===== src/rtl/sdf_stage_ctrl.sv =====
// Control sequencer for one radix-2 single-path delay-feedback FFT stage: delay-line enable, butterfly/bypass select,
// twiddle addressing and output framing. Output lags input by D shift cycles; in_ready drops only while draining the delay line.
module sdf_stage_ctrl #(
   parameter int N_POINTS = 16,
   parameter int STAGE    = 0,
   parameter int TW_W     = $clog2(N_POINTS) - 1
) (
   input  logic            clk,
   input  logic            rst,
   input  logic            in_valid,
   output logic            in_ready,
   output logic            delay_en,
   output logic            bf_sel,
   output logic [TW_W-1:0] tw_addr,
   output logic            tw_valid,
   output logic            out_valid,
   output logic            frame_done,
   output logic            busy
);

   localparam int CW    = $clog2(N_POINTS);
   localparam int D     = N_POINTS >> (STAGE + 1);
   localparam int LOG2D = $clog2(D);
   localparam int DW    = (LOG2D > 0) ? LOG2D : 1;

   typedef enum logic [1:0] {S_IDLE, S_FILL, S_RUN, S_DRAIN} state_t;

   state_t         r_state;
   logic [CW-1:0]  r_cnt;
   logic [CW-1:0]  r_ocnt;
   logic [DW-1:0]  r_dcnt;
   logic           r_in_ready;

   state_t         w_next;
   logic           w_accept;
   logic           w_drain;
   logic           w_run;
   logic           w_fill_done;
   logic           w_dcnt_last;
   logic           w_delay_en;
   logic           w_bf_sel;
   logic           w_out_valid;
   logic           w_tw_valid;
   logic [CW-1:0]  w_tw_raw;

   assign w_accept    = in_valid && r_in_ready;
   assign w_drain     = (r_state == S_DRAIN);
   assign w_run       = (r_state == S_RUN);
   assign w_fill_done = (r_cnt == CW'(D - 1));
   assign w_dcnt_last = (r_dcnt == DW'(D - 1));

   assign w_delay_en  = w_accept || w_drain;
   // cnt bit LOG2D marks the second half of each 2D block, where the butterfly fires
   assign w_bf_sel    = w_accept && r_cnt[LOG2D];
   assign w_out_valid = w_delay_en && (w_run || w_drain);
   assign w_tw_valid  = w_out_valid && !w_bf_sel;
   assign w_tw_raw    = w_drain ? (CW'(r_dcnt) << STAGE)
                                : ((r_cnt & CW'(D - 1)) << STAGE);

   assign in_ready   = r_in_ready;
   assign delay_en   = w_delay_en;
   assign bf_sel     = w_bf_sel;
   assign out_valid  = w_out_valid;
   assign tw_valid   = w_tw_valid;
   assign tw_addr    = w_tw_valid ? TW_W'(w_tw_raw) : '0;
   assign frame_done = w_out_valid && (r_ocnt == CW'(N_POINTS - 1));
   assign busy       = (r_state != S_IDLE);

   always_comb begin
      w_next = r_state;
      case (r_state)
         S_IDLE:  if (w_accept) w_next = w_fill_done ? S_RUN : S_FILL;
         S_FILL:  if (w_accept && w_fill_done) w_next = S_RUN;
         // cnt only returns to 0 in RUN after a frame end; an idle cycle there starts the flush
         S_RUN:   if (!w_accept && (r_cnt == '0)) w_next = S_DRAIN;
         S_DRAIN: if (w_dcnt_last) w_next = S_IDLE;
         default: w_next = S_IDLE;
      endcase
   end

   always_ff @(posedge clk) begin
      if (rst) begin
         r_state    <= S_IDLE;
         r_cnt      <= '0;
         r_dcnt     <= '0;
         r_ocnt     <= '0;
         r_in_ready <= 1'b0;
      end else begin
         r_state    <= w_next;
         r_in_ready <= (w_next != S_DRAIN);
         if (w_accept)
            r_cnt <= r_cnt + 1'b1;
         if (w_drain)
            r_dcnt <= w_dcnt_last ? '0 : r_dcnt + 1'b1;
         if (w_out_valid)
            r_ocnt <= r_ocnt + 1'b1;
      end
   end

endmodule


===== config.mk =====
export PLATFORM = asap7
export DESIGN_NAME = sdf_stage_ctrl
export DESIGN_NICKNAME = d
export VERILOG_FILES = /design/src/rtl/sdf_stage_ctrl.sv
export SDC_FILE = /design/constraint.sdc
export NUM_CORES = 1
export LEC_CHECK = 0
export ABC_AREA = 1
export BUFFER_PORTS_ARGS = -buffer_cell BUFx2_ASAP7_75t_R
export CAP_MARGIN = 20
export CORE_ASPECT_RATIO = 1.1
export CORE_MARGIN = 1
export CORE_UTILIZATION = 35
export CORNER = TC
export DETAILED_ROUTE_END_ITERATION = 7
export PLACE_DENSITY = 0.53
export SLEW_MARGIN = 40
export SYNTH_ARGS = -nofsm -noshare
export SYNTH_HDL_FRONTEND = slang
export SYNTH_SLANG_ARGS = --single-unit
export TNS_END_PERCENT = 20

===== constraint.sdc =====
# times in ps, capacitances in fF
create_clock -name clk -period 260 [get_ports clk]
set_clock_uncertainty 20 [all_clocks]
set_input_delay 26 -clock clk [delete_from_list [all_inputs] [get_ports clk]]
set_output_delay 26 -clock clk [all_outputs]
set_load 5 [all_outputs]

Word level (Yosys, flattened, before mapping). Index checks and enable logic that the tools add are counted.

Register bits: 14. Output and inout port bits: 10.

$add $sub $neg: 3. Equal/unequal tests: 7. Mux-type cells: 9. Reduce and logical (&&, ||, !) cells: 14.

Operators by type and width (count): $mux 2 (5); $mux 3 (3); $add 4x1->4 const B (2); $pmux 2 s4 (1); $logic_and 1x1->1 (7); $eq 2x2->1 const B (2); $eq 4x3->1 const B (1); $eq 4x4->1 const B (1); $logic_not 4->1 (1); $add 3x1->3 const B (1); $eq 3x3->1 const B (1); $eq 2x1->1 const B (1); $logic_not 1->1 (2); $logic_not 2->1 (1); $logic_or 1x1->1 (2); $ne 2x2->1 const B (1); $reduce_bool 2->1 (1).

Depth between registers and ports, before layout.
Depth after elaboration: 6. Depth in mapped cells: 6. Gate-level depth less buffers: 6.

Least setup slack after synthesis. OpenSTA, ideal clock, no wires.

Path kind: register -> output. From: reg r_in_ready (netlist: in_ready). To: out tw_addr[0]. Arrival time: 212.8 ps. Data required time: 214.0 ps. Setup slack: 1.2 ps. Stages on the path, launching flop included: 6. Buffers on the path: 0. Cell sequence: DFFHQNx1 > INVx4 > NAND2x2 > NOR2x1 > NOR2x2 > AND2x4.

Cells in the longest elaborated chain, start to end: 5. Elaborated cells between the ends (all ways): 7. Classes of those cells: mux (1); reduce/logical (6).

RTL lines: start: declaration (RTL line 32) `logic r_in_ready;`; start signal: assignment (RTL line 90) `r_in_ready <= (w_next != S_DRAIN);`; $logic_and 1x1->1 (RTL line 46) `assign w_accept = in_valid && r_in_ready;`; $logic_and 1x1->1 (RTL line 54) `assign w_bf_sel = w_accept && r_cnt[LOG2D];`; named net bf_sel (RTL line 13) `output logic bf_sel,`; $logic_not 1->1 (RTL line 56) `assign w_tw_valid = w_out_valid && !w_bf_sel;`; $logic_and 1x1->1 (RTL line 56); named net tw_valid (RTL line 15) `output logic tw_valid,`; $mux 3 (RTL line 65) `assign tw_addr = w_tw_valid ? TW_W'(w_tw_raw) : '0;`; end: declaration (RTL line 14) `output logic [TW_W-1:0] tw_addr,`.

The timed path passes the listed nets, and every way through them passes these cells.

Worst setup path in the final report.
From: reg r_in_ready (netlist: in_ready). To: out tw_addr[0].

Cells in the longest elaborated chain, start to end: 5. Elaborated cells between the ends (all ways): 7. Classes of those cells: mux (1); reduce/logical (6).

RTL lines (RTL line): $logic_and 1x1->1 (*) (46); $logic_or 1x1->1 or $logic_and 1x1->1 (tied branches) (52, 54); $logic_and 1x1->1 or $logic_not 1->1 (tied branches) (55, 56); $logic_and 1x1->1 (*) (56); $mux 3 (*) (65).

Every way passes the cells marked *; elsewhere a longest branch is shown, timed or not.

==> qor.yml <==
dp.cells: 161
initial_core_util: 0.3707
cts.sinks: 14
grt.total_usage: 0.04847
gr-total-overflow: 0
synth_most_common_cell: "NAND2x1"
ys_types: 21
portBuffers: 12
async_flop_share: 0
r2r-start: "in_ready$_SDFF_PP0_"
vias: 837
end_kind: "primary output"
slew_viol_final: 0
p_per_area_mw_per_mm2: 7694
fin_area_um2: 16.18
synth_top_flop_cell: "DFFHQNx1"
grt_pass1_wl_um: 382
seq_area_frac_synth: 0.3333
rsz0062_at_grt: "true"
sw_frac_of_total: 0.2641
die_h_um: 8.204
fillers: 200
ff2ff_setup_slack_ps: 21
nNetsFinal: 134
grt_max_degree: 10
failed_checks: "setup timing"
ant_nets: 0
final.min_clock_period_ps: 275.5
pwr-share-seq: 0.528
tritoncts: "built"
grt_pass1_vias: 919
synth_seq_cells: 14
finalSetupViolCount: 5
final_cells: 174
synth_top_cell_area_share: 0.3333
cp.arrival_ps: 230
syn_nets: 106
netlist_instances: 103
r2r_cells: 6
hold_depth: 4
cts.clk_slew.worst_paths_ps: 28
worstMarginPinSlew_ps: 61.43
insertion_delay_ps: 43
fin_crit_sh: 1.060
wl_um: 219
synth_area_leaders: "DFFHQNx1 (33%), NAND2x1 (12%), NOR2x1 (11%)"
status: "finished with violations"
cp_max_fo: 4
cts_root_buf: "BUFx2"
cts_made_buffers: 3
io_pins: 13
hold_violations: 0
combPwrFrac: 0.147
critPathRequiredTime_ps: 214
cts.path.max_buffers: 2
place_congestion: 0.4799
drt-initial-drc-count: 8
fmax_ghz: 3.630
dieArea_um2: 62.68
cap_violations: 0
synthesis.area_um2: 12.25
p_int_w: 0.00009162
synth_warnings: 1
htree_levels: 1
post-route-util: 0.4899
syn_to_final_growth_pct: 32.15
fin_tns_setup_ps: -62.78
detail_route.vias_per_cell: 4.810
timing.final.ws_setup_ps: -15.50
drive_gt1_frac: 0.3923
switching_power_w: 0.00003288
drt_first_pass_iters: 3
synthTopCellsByCount: "NAND2x1 (17), NOR2x1 (16), DFFHQNx1 (14)"
relSlewSlack: 0.8080
die_width_um: 7.640
dp_hpwl_um: 166.7
min_path_type: "in -> reg"
crit_path_start: "in_ready$_SDFF_PP0_"
n_antenna_cell: 0
drc: 0
place_area_um2: 14.42
syn_area_per_cell_um2: 0.1189
synth_top_area_cell: "DFFHQNx1"
wire_per_inst_um: 1.259
worst_setup_path_start_kind: "flip-flop"
min_from: "rst"
critPathKind: "reg -> out"
ir_drop_uv: 3694
coreArea_um2: 33.04
rows: 22
power.share.clock: 0.326
power.total_w: 0.0001245
p_leak_nw: 16.41
cell type report:
type	instances	area, um^2	share of cell area
timing repair buffer	27	2.624	0.1622
inverter	14	0.6853	0.04234
clock buffer	4	0.3353	0.02072
multi-input combinational	71	7.173	0.4432
tap	44	1.283	0.07928
sequential	14	4.082	0.2523
per-layer routing:
layer	up-vias	wire length [um]	track usage
M1	373	-	-
M2	427	79	0.09347
M3	24	120	0.1066
M4	13	10	0.01380
M5	0	8	0.02065
M6	0	0	0
M7	-	0	0
power groups by stage:
| stage | combinational (W) | sequential (W) | clock (W) |
|---|---|---|---|
| 2_1_floorplan | 0.0000108 | 0.0000689 | 0 |
| 3_3_place_gp | 0.0000150 | 0.0000686 | 0 |
| 3_5_place_dp | 0.0000151 | 0.0000686 | 0 |
| 4_1_cts | 0.0000176 | 0.0000657 | 0.0000410 |
| 5_1_grt | 0.0000191 | 0.0000657 | 0.0000434 |
| 6_report | 0.0000183 | 0.0000657 | 0.0000406 |
metrics by stage:
stage	setup slack, ps	hold WS, ps
CTS	-19.57	5.375
finish	-15.50	12.52
global route	-24.66	12.93
detailed placement	19.03	32.01
floorplan	1.177	28.15
global placement	21.52	32.06
sequential cells by signal, indices dropped and copies added (netlist names):
register and cells:
in_ready 1, r_state 2, r_cnt 4, r_ocnt 4, r_dcnt 3
cell usage in the layout (no fill, tap or decap), types with 2 or more instances in the layout:
master	instances
DFFHQNx1	14
NOR2x1	14
AO21x1	5
BUFx2	11
AND3x1	5
AND2x2	3
OAI21x1	5
OR3x1	3
OA21x2	2
AND2x4	3
NAND2x2	2
INVx2	2
NAND2x1	16
BUFx4f	2
INVx1	11
BUFx3	12
NOR2x2	4
AOI21x1	5
BUFx6f	6
timing repair:
| action | 4_1_cts | 5_1_grt |
|---|---|---|
| pin swaps | 1 | 2 |
| setup buffers | 5 | 1 |
| hold buffers | 3 | 0 |
| endpoints found under the hold margin | 5 | 0 |
| setup endpoints to repair | 6 | 7 |
| gates resized for setup | 16 | 9 |
kinds of logic (layout without fill, tap and decap cells):
family | after synthesis | in the layout | share of synthesized area
simple gates | 52 | 52 | 0.4012
flops | 14 | 14 | 0.3333
buf+inv | 18 | 45 | 0.09643
compound gates | 19 | 19 | 0.1690
worst max-delay path, stage by stage, from the launching register on:
cell and delay [ps]:
DFFHQNx1 68, INVx4 12, NAND2x2 17, AO21x2 30, NOR2x2 17, AND2x4 23, BUFx6f 18
path summary, 6_finish.rpt:
path,to
worst min-delay path,r_dcnt[1]$_SDFFE_PP0P_
worst min register to register,r_ocnt[1]$_SDFFE_PP0P_
worst max register to register,r_ocnt[0]$_SDFFE_PP0P_
worst max-delay path,tw_addr[0]
Note: power is estimated with default switching activity, not from simulation.
